[src/rtl/level_meter_mc.sv]
// Multi-channel peak-hold level meter with sticky clip flags; one selected channel
// drives a bar/dot LED meter and a hex digit of its bar level.
module level_meter_mc #(
    parameter int unsigned CHANNELS     = 2,
    parameter int unsigned DATA_W       = 12,
    parameter int unsigned LED_N        = 10,
    parameter int unsigned HOLD_SAMPLES = 4800,
    parameter int unsigned DECAY_STEP   = 16
) (
    input  logic                       CLK,
    input  logic                       RESET,
    input  logic                       SAMPLE_TR,
    input  logic [CHANNELS*DATA_W-1:0] VALUE,
    input  logic [2:0]                 CH_SEL,
    input  logic                       MODE,
    input  logic                       CLIP_CLR,
    output logic [LED_N-1:0]           LED,
    output logic [6:0]                 HEXR,
    output logic [CHANNELS-1:0]        CLIP
);
    localparam int unsigned MAG_W  = DATA_W - 1;
    localparam int unsigned HOLD_W = $clog2(HOLD_SAMPLES + 1);
    localparam int unsigned PROD_W = MAG_W + 4;

    localparam logic [DATA_W-1:0] MID       = {1'b1, {MAG_W{1'b0}}};
    localparam logic [MAG_W-1:0]  MAG_FULL  = {MAG_W{1'b1}};
    localparam logic [HOLD_W-1:0] HOLD_INIT = HOLD_W'(HOLD_SAMPLES);
    localparam logic [MAG_W-1:0]  DECAY     = MAG_W'(DECAY_STEP);
    localparam logic [PROD_W-1:0] SCALE     = PROD_W'(LED_N + 1);

    function automatic logic [MAG_W-1:0] rectify(input logic [DATA_W-1:0] v);
        logic [DATA_W-1:0] diff;
        diff = MID - v;
        if (v[DATA_W-1]) begin
            return v[MAG_W-1:0];
        end else if (v == '0) begin
            return MAG_FULL;
        end
        return diff[MAG_W-1:0];
    endfunction

    function automatic logic [6:0] glyph(input logic [3:0] l);
        logic [6:0] g;
        unique case (l)
            4'h0: g = 7'b0111111;
            4'h1: g = 7'b0000110;
            4'h2: g = 7'b1011011;
            4'h3: g = 7'b1001111;
            4'h4: g = 7'b1100110;
            4'h5: g = 7'b1101101;
            4'h6: g = 7'b1111101;
            4'h7: g = 7'b0000111;
            4'h8: g = 7'b1111111;
            4'h9: g = 7'b1100111;
            4'hA: g = 7'b1110111;
            4'hB: g = 7'b1111100;
            4'hC: g = 7'b0111001;
            4'hD: g = 7'b1011110;
            4'hE: g = 7'b1111001;
            4'hF: g = 7'b1110001;
        endcase
        return g;
    endfunction

    logic                      valid_q;
    logic [MAG_W-1:0]          mag_q  [CHANNELS];
    logic [MAG_W-1:0]          peak_q [CHANNELS];
    logic [HOLD_W-1:0]         hold_q [CHANNELS];
    logic [CHANNELS-1:0]       clip_q;
    logic [CHANNELS-1:0]       clip_set;
    logic [LED_N-1:0]          led_q;
    logic [LED_N-1:0]          led_d;
    logic [6:0]                hexr_q;
    logic [MAG_W-1:0]          peak_sel;
    logic                      clip_sel;
    logic [PROD_W-1:0]         prod;
    logic [3:0]                level;

    always_comb begin
        clip_set = '0;
        for (int c = 0; c < CHANNELS; c++) begin
            clip_set[c] = valid_q && (mag_q[c] == MAG_FULL);
        end
    end

    // Stages 1 and 2: rectify on the strobe, then peak/hold/decay and clip on the next edge.
    always_ff @(posedge CLK) begin
        if (RESET) begin
            valid_q <= 1'b0;
            clip_q  <= '0;
            for (int c = 0; c < CHANNELS; c++) begin
                mag_q[c]  <= '0;
                peak_q[c] <= '0;
                hold_q[c] <= '0;
            end
        end else begin
            valid_q <= SAMPLE_TR;
            if (SAMPLE_TR) begin
                for (int c = 0; c < CHANNELS; c++) begin
                    mag_q[c] <= rectify(VALUE[c*DATA_W +: DATA_W]);
                end
            end
            if (valid_q) begin
                for (int c = 0; c < CHANNELS; c++) begin
                    if (mag_q[c] >= peak_q[c]) begin
                        peak_q[c] <= mag_q[c];
                        hold_q[c] <= HOLD_INIT;
                    end else if (hold_q[c] != '0) begin
                        hold_q[c] <= hold_q[c] - HOLD_W'(1);
                    end else if (32'(peak_q[c]) > DECAY_STEP) begin
                        peak_q[c] <= peak_q[c] - DECAY;
                    end else begin
                        peak_q[c] <= '0;
                    end
                end
            end
            // A set in the same cycle as a clear wins.
            clip_q <= (CLIP_CLR ? '0 : clip_q) | clip_set;
        end
    end

    // Out-of-range selections fall back to channel 0.
    always_comb begin
        peak_sel = peak_q[0];
        clip_sel = clip_q[0];
        for (int c = 1; c < CHANNELS; c++) begin
            if (int'(CH_SEL) == c) begin
                peak_sel = peak_q[c];
                clip_sel = clip_q[c];
            end
        end
        prod  = PROD_W'(peak_sel) * SCALE;
        level = prod[PROD_W-1 -: 4];
        led_d = '0;
        for (int i = 0; i < LED_N; i++) begin
            if (MODE) begin
                led_d[i] = (level != 4'd0) && (i == int'(level) - 1);
            end else begin
                led_d[i] = (i < int'(level));
            end
        end
        if (clip_sel) begin
            led_d[LED_N-1] = 1'b1;
        end
    end

    always_ff @(posedge CLK) begin
        if (RESET) begin
            led_q  <= '0;
            hexr_q <= 7'b0111111;
        end else begin
            led_q  <= led_d;
            hexr_q <= glyph(level);
        end
    end

    assign LED  = led_q;
    assign HEXR = hexr_q;
    assign CLIP = clip_q;

endmodule

[config.mk]
export PLATFORM = ihp-sg13g2
export DESIGN_NAME = level_meter_mc
export DESIGN_NICKNAME = d
export VERILOG_FILES = /design/src/rtl/level_meter_mc.sv
export SDC_FILE = /design/constraint.sdc
export NUM_CORES = 1
export LEC_CHECK = 0
export BUFFER_PORTS_ARGS = -buffer_cell sg13g2_buf_4
export CORE_UTILIZATION = 25
export CTS_BUF_LIST = sg13g2_buf_16
export DETAILED_ROUTE_END_ITERATION = 8
export HOLD_SLACK_MARGIN = 0.02
export PLACE_DENSITY = 0.36
export SKIP_LAST_GASP = 1
export SLEW_MARGIN = 0
export SYNTH_ARGS = -nofsm -noshare
export SYNTH_HDL_FRONTEND = slang
export SYNTH_SLANG_ARGS = --single-unit
[constraint.sdc]
create_clock -name CLK -period 6.6 [get_ports CLK]
set_input_delay 1.32 -clock CLK [delete_from_list [all_inputs] [get_ports CLK]]
set_output_delay 1.32 -clock CLK [all_outputs]
set_load 0.01 [all_outputs]
# Word-level counts from Yosys, hierarchy flattened

Memory sizes are Yosys's and may differ from the RTL's. A register that Yosys moved wholly into a read port is not among the register bits.
Cells that the tools add are included.

Register bits after elaboration: 13
Bits in writable memories: 70
Bits in read-only memories: 112
Input bits: 32
Output and inout port bits: 19
Word-level logic and storage cells: 163
Memories: 4

Add/subtract/negate cells: 7
Multipliers: 1
Magnitude comparators: 14
Equality and inequality tests: 12
Multiplexer cells: 91
Bitwise gates (word level): 13
Reduce and logical (&&, ||, !) cells: 18

Memory list:

| memory          | depth | bits a word | rd ports | clocked after Yosys merged registers in | wr ports | line | RTL |
|---|---|---|---|---|---|---|---|
| (no name shown) | 16    | 7           | 1        | 1                                       | 0        | 44   | `unique case (l)` |
| hold_q          | 2     | 13          | 2        | 0                                       | 2        | 68   | `logic [HOLD_W-1:0] hold_q [CHANNELS];` |
| mag_q           | 2     | 11          | 2        | 0                                       | 2        | 66   | `logic [MAG_W-1:0] mag_q [CHANNELS];` |
| peak_q          | 2     | 11          | 2        | 0                                       | 2        | 67   | `logic [MAG_W-1:0] peak_q [CHANNELS];` |

Operator list:

| kind                                                                              | count |
|---|---|
| 11-bit two-way mux                                                                | 19 |
| 1-bit two-way mux                                                                 | 67 |
| 13-bit two-way mux                                                                | 4 |
| 32-bit logical NOT                                                                | 1 |
| 13-bit nonzero test                                                               | 2 |
| 13-bit by 1-bit subtractor with 13-bit output (second input constant)             | 2 |
| 12-bit logical NOT                                                                | 2 |
| 11-bit == test (second input constant)                                            | 2 |
| 11-bit >= comparator                                                              | 2 |
| 11-bit by 5-bit greater-than comparator with 1-bit output (second input constant) | 2 |
| 1-bit by 11-bit subtractor with 11-bit output (first input constant)              | 2 |
| 11-bit by 5-bit subtractor with 11-bit output (second input constant)             | 2 |
| 4-bit by 5-bit == test with 1-bit output (first input constant)                   | 4 |
| 3-bit by 4-bit < comparator with 1-bit output (first input constant)              | 4 |
| 11-bit by 4-bit multiplier with 15-bit output (second input constant)             | 1 |
| 1-bit logical AND                                                                 | 12 |
| 1-bit bitwise OR                                                                  | 12 |
| 3-bit by 5-bit == test with 1-bit output (first input constant)                   | 2 |
| 5-bit == test (first input constant)                                              | 2 |
| 1-bit by 4-bit < comparator with 1-bit output (first input constant)              | 2 |
| 2-bit by 4-bit < comparator with 1-bit output (first input constant)              | 2 |
| 4-bit < comparator (first input constant)                                         | 2 |
| 2-bit by 5-bit == test with 1-bit output (first input constant)                   | 1 |
| 4-bit by 1-bit subtractor with 5-bit output (second input constant)               | 1 |
| other kinds (4)                                                                   | 4 |

# Depth between registers and ports, before layout

Gate-level depths: netlist (run 1).

Depth after elaboration: 9
Gate-level depth with buffers: 16
Gate-level depth less buffers: 11

# Least setup slack after synthesis (run 1)

Ideal clock, no wire load.

Path kind: input port to flip-flop
Start: input CH_SEL[1]
End: register hexr_q[3], in the netlist HEXR[3]
Setup time: 0.138 ns
Arrival time: 3.095 ns
Required time: 6.462 ns
Path slack: 3.367 ns
Cell stages on the path: 16
Path buffers: 5
Cell sequence: or2_1 > buf_8 > nor2_2 > buf_8 > buf_4 > mux2_1 > a221oi_1 > o21ai_1 > a221oi_1 > o21ai_1 > buf_4 > a21o_1 > a221oi_1 > buf_4 > mux2_1 > nor4_1

Word-level cells in the longest chain between the ends: 3

Ends and longest elaborated chain:

| item                                          | line | RTL |
|---|---|---|
| from (decl)                                   | 14   | `input logic [2:0] CH_SEL,` |
| 3-bit by 2-bit == test with 1-bit output      | 127  | `if (int'(CH_SEL) == c) begin` |
| 11-bit two-way mux                            | 127  |  |
| 11-bit by 4-bit multiplier with 15-bit output | 132  | `prod = PROD_W'(peak_sel) * SCALE;` |
| to (decl)                                     | 73   | `logic [6:0] hexr_q;` |

No other way between the ends.
A chain may end at the register's enable or synchronous reset.

# Worst setup path in the final report (run 1)

Ends and elaborated chain as after synthesis.

==> results of run 1 <==
power breakdown:
group / switching, mW / internal [mW]
clock: 0.190 / 0.374
combinational: 0.135 / 0.0851
sequential: 0.0192 / 0.768
worst min-delay path by stage:
stage                              end  slack (ns)          from  cells after the start
final                     hold_q[0][5]        0.29  hold_q[0][5]                      2
after global routing      hold_q[0][5]        0.31  hold_q[0][5]                      2
after CTS                 hold_q[0][5]        0.29  hold_q[0][5]                      2
after detailed placement  hold_q[0][5]        0.29  hold_q[0][5]                      2
after global placement    hold_q[0][5]        0.29  hold_q[0][5]                      2
after floorplan           hold_q[1][7]        0.27  hold_q[1][7]                      1
sequential cells by signal, indices dropped and copies added (netlist names):
| register | count |
|---|---|
| hold_q | 26 |
| mag_q | 22 |
| peak_q | 22 |
| LED | 10 |
| HEXR | 7 |
| CLIP | 2 |
| valid_q | 1 |
kinds of logic after synthesis:
logic type             count (synthesis)  share of synthesized area (%)
AND/OR/NAND/NOR                      425                           28.5
AO/OA/AOI/OAI                        293                           21.8
buffers and inverters                147                           8.94
flip-flops                            90                           32.7
XOR/XNOR                              40                           4.31
multiplexers                          27                           3.64
other                                  1                         0.0539
cell usage after synthesis (21+ instances only):
library cell / count / area (µm²)
o21ai_1: 120 / 1090
nand2_1: 92 / 668
a21oi_1: 91 / 826
dfrbpq_1: 90 / 4410
nor2_1: 63 / 457
inv_1: 48 / 261
buf_1: 43 / 312
nand2b_1: 43 / 390
buf_2: 41 / 372
nand3_1: 39 / 354
nor3_1: 35 / 318
a22oi_1: 34 / 369
nor2b_1: 33 / 299
xnor2_1: 32 / 464
mux2_1: 27 / 490
a21o_1: 26 / 330
nand4_1: 25 / 272
or2_1: 21 / 191
worst min-delay path, delay by kind of cell (launching register included):
kind / cells / cell delay [ns]
DFF: 1 / 0.17
AOI/OAI and AO/OA: 2 / 0.08
cell type report:
| cell class | count | share of cell area (%) |
|---|---|---|
| multi-input cells | 785 | 51.3 |
| repair buffers | 132 | 8.63 |
| inverters | 49 | 1.78 |
| flip-flops and latches | 90 | 28.8 |
| clock inverters | 6 | 0.213 |
| tie cells | 90 | 4.27 |
| clock buffers | 17 | 5.04 |
through the flow:
step | worst slack (ns) | cells | area [µm²] | power [mW]
2_1_floorplan | 3.37 | 1112 | 14100 | 0.950
3_3_place_gp | 2.59 | 1146 | 14500 | 1.02
3_5_place_dp | 2.57 | 1146 | 14500 | 1.01
4_1_cts | 2.80 | 1169 | 15300 | 1.59
5_1_grt | 2.57 | 1169 | 15300 | 1.64
6_report | 2.72 | 1169 | 15300 | 1.57
routing by layer:
metal	up-vias	GRT usage, %
Metal5	-	0
Metal4	0	0.300
Metal3	150	10.9
Metal2	3570	15.0
Metal1	3836	-
==> results.sh, run 1 <==
export IMPL_hold_violations=0
export IMPL_routedWlPerCell_um=29.8
export IMPL_r2r_cells=13
export IMPL_crit_type="in -> reg"
export IMPL_cpLargestDelayFamily="compound AO/OA/AOI/OAI gates"
export IMPL_cts_hold_buf=0
export IMPL_worst_slew_pin_slew_ns=0.596
export IMPL_vias=7556
export IMPL_tap_cells=0
export IMPL_post_route_util_pct=28.6
export IMPL_die_w_um=267
export IMPL_cts_num_sinks=90
export IMPL_crit_start="CH_SEL[1]"
export IMPL_top_layer="Metal4"
export IMPL_dr_wl_metal3_um=16300
export IMPL_multi_input_area_mm2=0.00785
export IMPL_seq_area_mm2=0.00441
export IMPL_max_cap_viol_count=0
export IMPL_drcViolationCount=0
export IMPL_ys_seq_area_share_pct=32.7
export IMPL_io_pins=51
export IMPL_syn_to_final_growth_pct=13.6
export IMPL_drive_above_1_share_pct=7.01
export IMPL_rr_startpoint="peak_q[1][7]"
export IMPL_antenna_found_initial=0
export IMPL_relSlewSlack_pct=76.2
export IMPL_hpwl_um=27800
export IMPL_final_cell_mix="120 x o21ai_1, 92 x nand2_1, 91 x a21oi_1, 90 x dfrbpq_1, 90 x tiehi"
export IMPL_num_rows=61
export IMPL_layout_commonest_cell="o21ai_1"
export IMPL_critPathMaxStageDelay_ns=0.27
export IMPL_grt_max_degree=17
export IMPL_ctsResizeCount=0
export IMPL_clkTransAtPathRegs_ns=0.03
export IMPL_cp_start_kind="input port"
export IMPL_finalSetupViolCount=0
export IMPL_dieArea_mm2=0.0714
export IMPL_wl_metal4_um=1110
export IMPL_outcome="complete, but fails checks"
export IMPL_fp_dieH_um=267
export IMPL_grt_ovfl_total=0
export IMPL_finalSetupTns_ns=0
export IMPL_ant_nets=0
export IMPL_crit_chain="buf_4 -> or2_1 -> buf_1 -> buf_1 -> o21ai_1 -> nand2_2 -> a221oi_1 -> o21ai_1 -> a221oi_1 -> o21ai_1 -> a21o_1 -> a221oi_1 -> buf_1 -> a21oi_1 -> nor4_1"
export IMPL_post_route_period_util_pct=58.7
export IMPL_ir_drop_v=0.00165
export IMPL_ys_flop_type="dfrbpq_1"
export IMPL_cp_num_cells=15
export IMPL_synth_area_mm2=0.0135
export IMPL_crit_slowest_cell="o21ai_1"
export IMPL_worstPathRequired_ns=6.67
export IMPL_holdWs_ns=0.294
export IMPL_ys_ff_latch=90
export IMPL_drv_fanout=1
export IMPL_cts_setup_buffers=0
export IMPL_critPathBufInv=4
export IMPL_syn_inst=1023
export IMPL_violations="max-fanout violations"
export IMPL_yosys_warnings=1
export IMPL_clock_path_buffers=2
export IMPL_clock_latency_ns=0.23
export IMPL_drt_metal2_wl_um=17400
export IMPL_cts_htree_levels=4
export IMPL_cts_buffers_inserted=17
export IMPL_core_area_mm2=0.0535
export IMPL_hp_class="reg -> reg"
export IMPL_cts_tree="done"
export IMPL_cp_max_fo=8
export IMPL_grt_pass1_wl_um=53800
export IMPL_clock_fmax_ghz=0.258
export IMPL_grt_pass1_vias=7761
export IMPL_vias_per_cell=6.46
export IMPL_drt_wl_total_um=34800
export IMPL_gp_congestion=0.500
export IMPL_io_buffers=50
export IMPL_diodes=0
export IMPL_nFillCells=3714
export IMPL_first_pass_iters=4
export IMPL_final_net_count=1197
export IMPL_drt_first_iter_violations=351
export IMPL_ys_types=38
export IMPL_cp_end_kind="flip-flop"
export IMPL_clock_skew_ns=0.0156
export IMPL_root_buffer="buf_16"
export IMPL_maxSlewViolCount=0
export IMPL_crit_path_end="HEXR[3]"
export IMPL_p_per_area_mw_per_mm2=103
export IMPL_r2r_end="HEXR[3]"
export IMPL_fin_crit_ns=3.88
export IMPL_avgSynthCellArea_um2=13.2
export IMPL_track_usage_pct=6.43
export IMPL_p_leak_nw=2430
export IMPL_crit_arrival_ns=3.94
export IMPL_initial_utilization_pct=25.2
export IMPL_grt_setup_unrepaired="no"
export IMPL_rrSetupSlack_ns=3.87
(Power assumes the default switching activity.)
==> inputs of run 2 (changes only) <==
Settings changed: PLACE_DENSITY 0.36 to 0.38.
Clock period 6.6 ns to 3.2 ns, I/O delays scaled along.
==> run 2 against run 1 <==
  * The flow still finishes with violations (max-fanout violations)
  * Sequential share of layout area is 0.31 points lower
  * Clock power is 100% higher
  * Core utilization up 0.31 points
==> results.sh, run 2 (synthesized netlist as in run 1, its figures left out) <==
export IMPL_post_route_period_util_pct=91.2
export IMPL_clock_fmax_ghz=0.342
export IMPL_gp_congestion=0.494
export IMPL_syn_to_final_growth_pct=14.9
export IMPL_clock_path_buffers=2
export IMPL_wl_metal4_um=1260
export IMPL_hp_class="reg -> reg"
export IMPL_totalPowerFinal_mw=3.24
export IMPL_p_leak_nw=2420
export IMPL_clock_latency_ns=0.22
export IMPL_antenna_found_initial=0
export IMPL_grt_max_degree=17
export IMPL_first_pass_iters=4
export IMPL_cts_htree_levels=4
export IMPL_hpwl_um=27400
export IMPL_worstPathRequired_ns=3.28
export IMPL_largest_register="hold_q"
export IMPL_cts_buffers_inserted=17
export IMPL_cts_hold_buf=0
export IMPL_vias=7519
export IMPL_drive_above_1_share_pct=7.57
export IMPL_layout_commonest_cell="o21ai_1"
export IMPL_ctsResizeCount=0
export IMPL_reg_largest_list="hold_q x26, mag_q x22, peak_q x22"
export IMPL_drt_wl_total_um=34100
export IMPL_final_net_count=1217
export IMPL_initial_utilization_pct=25.2
export IMPL_drcViolationCount=0
export IMPL_crit_arrival_ns=3.00
export IMPL_dr_wl_metal3_um=16000
export IMPL_tap_cells=0
export IMPL_root_buffer="buf_16"
export IMPL_fin_crit_ns=2.92
export IMPL_multi_input_area_mm2=0.00785
export IMPL_post_route_util_pct=28.9
export IMPL_critPathMaxStageDelay_ns=0.32
export IMPL_grt_setup_unrepaired="no"
export IMPL_relSlewSlack_pct=77.6
export IMPL_ir_drop_v=0.00193
export IMPL_crit_chain="buf_4 -> or2_1 -> buf_1 -> o21ai_1 -> and4_1 -> a221oi_1 -> a21oi_1 -> or2_1 -> a21oi_2 -> a21o_1 -> a221oi_1 -> buf_1 -> xnor2_1 -> nand3_1"
export IMPL_io_buffers=50
export IMPL_crit_start="CH_SEL[1]"
export IMPL_cp_max_fo=8
export IMPL_grt_ovfl_total=0
export IMPL_track_usage_pct=6.28
export IMPL_cp_start_kind="input port"
export IMPL_hold_start="hold_q[1][2]"
export IMPL_finalSetupViolCount=0
export IMPL_dieArea_mm2=0.0714
export IMPL_cp_end_kind="flip-flop"
export IMPL_grt_pass1_vias=7685
export IMPL_seq_area_mm2=0.00441
export IMPL_routedWlPerCell_um=28.7
export IMPL_crit_slowest_cell="and4_1"
export IMPL_metal3_usage_pct=10.6
export IMPL_vias_per_cell=6.32
export IMPL_violations="max-fanout violations"
export IMPL_final_cell_mix="120 x o21ai_1, 94 x buf_1, 92 x nand2_1, 91 x a21oi_1"
export IMPL_grt_pass1_wl_um=52300
export IMPL_metal4_usage_pct=0.300
export IMPL_drt_metal2_wl_um=16800
export IMPL_maxSlewViolCount=0
export IMPL_cts_setup_buffers=0
export IMPL_diodes=0
export IMPL_cts_tree="done"
export IMPL_post_dp_cell_area_mm2=0.0147
export IMPL_fin_area_mm2=0.0155
export IMPL_max_cap_viol_count=0
export IMPL_clock_skew_ns=0.00600
export IMPL_core_area_mm2=0.0535
export IMPL_ant_nets=0
export IMPL_nFillCells=3754
export IMPL_io_pins=51
export IMPL_hold_violations=0
export IMPL_worst_slew_pin_slew_ns=0.563
export IMPL_drv_fanout=1
export IMPL_outcome="complete, but fails checks"
export IMPL_grt_busiest_layer="Metal2"
export IMPL_finalSetupTns_ns=0
export IMPL_clkTransAtPathRegs_ns=0.03
export IMPL_grt_util_metal2_pct=14.6
export IMPL_cts_num_sinks=90
export IMPL_p_per_area_mw_per_mm2=210
export IMPL_rr_startpoint="peak_q[1][5]"
export IMPL_num_rows=61
export IMPL_fp_dieH_um=267
export IMPL_crit_type="in -> reg"
export IMPL_drt_first_iter_violations=502
export IMPL_die_w_um=267
export IMPL_largest_reg_flops=26
run 2: final timing paths:
kind             endpoint  slack (ns)  cells after the start
max reg2reg       HEXR[0]        0.61                     13
max               HEXR[0]        0.28                     14
min          hold_q[1][2]        0.30                      2
min reg2reg  hold_q[1][2]        0.30                      2
run 2: layout make-up:
cell class,count,share of cell area (%)
multi-input cells,785,50.7
inverters,49,1.76
tie cells,90,4.22
repair buffers,152,9.60
clock buffers,17,4.98
flip-flops and latches,90,28.5
clock inverters,6,0.211
run 2: critical path, delay by kind of cell:
family          cells  cell delay [ns]
compound gates      6             1.06
simple gates        4             0.73
xor+xnor            1             0.13
buf+inv             3             0.46
run 2: through the flow:
step	cells	setup WS (ns)	hold WS [ns]
floorplan	1112	0.647	0.268
global placement	1166	0.0951	0.287
detailed placement	1166	0.0831	0.288
CTS	1189	0.365	0.296
global route	1189	0.133	0.311
finish	1189	0.280	0.297
run 2: layer usage:
layer	up-vias	share of wire, %
Metal1	3881	-
Metal4	0	3.7
Metal3	189	47
Metal2	3449	49
Metal5	-	0
run 2: power by group:
group	internal [mW]	total, mW	switching [mW]
Sequential	1.59	1.63	0.0410
Combinational	0.181	0.459	0.279
Clock	0.772	1.16	0.384
Total	2.54	3.24	0.703
==> inputs of run 3 (changes only) <==
Settings changed: PLACE_DENSITY 0.38 to 0.36.
Clock period 3.2 ns to 2.7 ns, I/O delays scaled along.
==> run 3 against run 2 <==
  * The run still ends with max-fanout violations unresolved
  * Critical path depth stayed put
  * Global-route usage up 0.19 points
  * Clock skew grew 0.011 ns
  * Via count grew 2.4%
  * Sequential cell count unchanged
  * Wire length up 2.5%
  * Hold slack improved by 0.0022 ns
  * Core utilization is 1.1 points higher
  * Cell count rose by 5.3%
  * Clock-buffer cell count did not move
  * Final area grew 3.7%
  * Critical path type unchanged
  * Largest cell class unchanged
  * Largest power group unchanged
  * Highest routed layer is now Metal5
==> results.sh, run 3 (synthesized netlist as in run 1, its figures left out) <==
export IMPL_outcome="complete, but fails checks"
export IMPL_violations="max-fanout violations"
export IMPL_drv_fanout=1
export IMPL_cts_hold_buf=0
export IMPL_drive_above_1_share_pct=8.55
export IMPL_rr_startpoint="peak_q[1][3]"
export IMPL_relSlewSlack_pct=76.6
export IMPL_ctsResizeCount=0
export IMPL_crit_type="in -> reg"
export IMPL_seqPwrFrac_pct=50.0
export IMPL_cts_num_sinks=90
export IMPL_tap_cells=0
export IMPL_crit_start="CH_SEL[1]"
export IMPL_ir_drop_v=0.00562
export IMPL_post_dp_cell_area_mm2=0.0152
export IMPL_power_internal_mw=3.03
export IMPL_maxSlewViolCount=0
export IMPL_syn_to_final_growth_pct=19.1
export IMPL_first_pass_iters=4
export IMPL_routedWlPerCell_um=27.9
export IMPL_clock_fmax_ghz=0.387
export IMPL_largest_reg_flops=26
export IMPL_core_area_mm2=0.0535
export IMPL_post_route_period_util_pct=95.7
export IMPL_holdWs_ns=0.299
export IMPL_p_leak_nw=2390
export IMPL_io_buffers=50
export IMPL_vias_per_cell=6.15
export IMPL_grt_pass1_vias=7928
export IMPL_cp_end_kind="flip-flop"
export IMPL_wl_metal4_um=859
export IMPL_vias=7699
export IMPL_finalSetupViolCount=0
export IMPL_totalPowerFinal_mw=3.85
export IMPL_final_net_count=1280
export IMPL_cts_htree_levels=4
export IMPL_die_w_um=267
export IMPL_preCtsSetupSlack_ns=-0.0995
export IMPL_grt_pass1_wl_um=54100
export IMPL_hold_violations=0
export IMPL_diodes=0
export IMPL_p_per_area_mw_per_mm2=240
export IMPL_fin_crit_ns=2.58
export IMPL_hold_start="hold_q[0][5]"
export IMPL_clock_path_buffers=2
export IMPL_cts_buffers_inserted=17
export IMPL_cp_max_fo=8
export IMPL_p_comb_share_pct=14.7
export IMPL_io_pins=51
export IMPL_ant_nets=0
export IMPL_switchingPower_mw=0.827
export IMPL_drt_first_iter_violations=349
export IMPL_clkTransAtPathRegs_ns=0.03
export IMPL_final_cell_mix="140 x buf_1, 120 x o21ai_1, 92 x nand2_1, 91 x a21oi_1"
export IMPL_reg_largest_list="hold_q x26, mag_q x22, peak_q x22"
export IMPL_hp_class="reg -> reg"
export IMPL_grt_setup_unrepaired="no"
export IMPL_hold_path_cell_count=2
export IMPL_p_clk_share_pct=35.3
export IMPL_grt_max_degree=17
export IMPL_grt_ovfl_total=0
export IMPL_crit_arrival_ns=2.67
export IMPL_cts_tree="done"
export IMPL_worst_slew_pin_slew_ns=0.587
export IMPL_setup_ws_ns=0.117
export IMPL_track_usage_pct=6.47
export IMPL_drt_metal2_wl_um=17800
export IMPL_cp_start_kind="input port"
export IMPL_worstPathRequired_ns=2.78
export IMPL_gp_congestion=0.505
export IMPL_dr_wl_metal3_um=16300
export IMPL_layout_commonest_cell="buf_1"
export IMPL_antenna_found_initial=0
export IMPL_switching_share_pct=21.4
export IMPL_clock_latency_ns=0.23
export IMPL_largest_register="hold_q"
export IMPL_max_cap_viol_count=0
export IMPL_drt_wl_total_um=34900
export IMPL_cts_setup_buffers=0
export IMPL_r2r_cells=13
export IMPL_fin_area_mm2=0.0160
export IMPL_dpl_cell_count=1229
export IMPL_num_rows=61
export IMPL_final_cells=1252
export IMPL_fp_dieH_um=267
export IMPL_dieArea_mm2=0.0714
export IMPL_initial_utilization_pct=25.2
export IMPL_clock_skew_ns=0.0165
export IMPL_root_buffer="buf_16"
export IMPL_drcViolationCount=0
export IMPL_hpwl_um=28500
## run 3: final timing paths
path / slack, ns / endpoint
min: 0.30 / hold_q[0][5]
min reg2reg: 0.30 / hold_q[0][5]
max: 0.12 / HEXR[3]
max reg2reg: 0.20 / HEXR[3]
## run 3: power groups by stage
stage / clock [mW] / sequential [mW] / combinational, mW
global route: 1.46 / 1.93 / 0.638
global placement: 0 / 1.94 / 0.573
detailed placement: 0 / 1.94 / 0.565
finish: 1.36 / 1.93 / 0.566
floorplan: 0 / 1.91 / 0.407
CTS: 1.41 / 1.93 / 0.568
## run 3: stage by stage
| stage | setup TNS [ns] | util, % |
|---|---|---|
| 2_1_floorplan | 0 | - |
| 6_report | 0 | 30.0 |
| 3_3_place_gp | -1.11 | 28.5 |
| 4_1_cts | 0 | 30.0 |
| 3_5_place_dp | -0.603 | 28.5 |
| 5_1_grt | 0 | 30.0 |
## run 3: final cells by class
cell class,count,area (µm²)
clock buffer,17,771
clock inverter,6,32.7
fill,3729,37400
inverter,49,272
multi-input combinational,785,7850
sequential,90,4410
tie,90,653
timing repair buffer,215,2050
## run 3: per-layer routing
layer,vias up,track usage (%),share of wire (%)
Metal5,-,0,0.19
Metal4,4,0.0180,2.5
Metal3,134,10.9,46
Metal2,3546,15.4,51
Metal1,4015,-,-
## run 3: critical path: stages
cell	delay (ns)
buf_4	0.06
or2_1	0.15
buf_4	0.12
o21ai_1	0.23
and4_1	0.30
a221oi_1	0.10
a22oi_1	0.17
or2_1	0.18
a21oi_2	0.10
a21o_1	0.14
a221oi_1	0.19
buf_2	0.19
a21oi_1	0.05
nor4_1	0.15
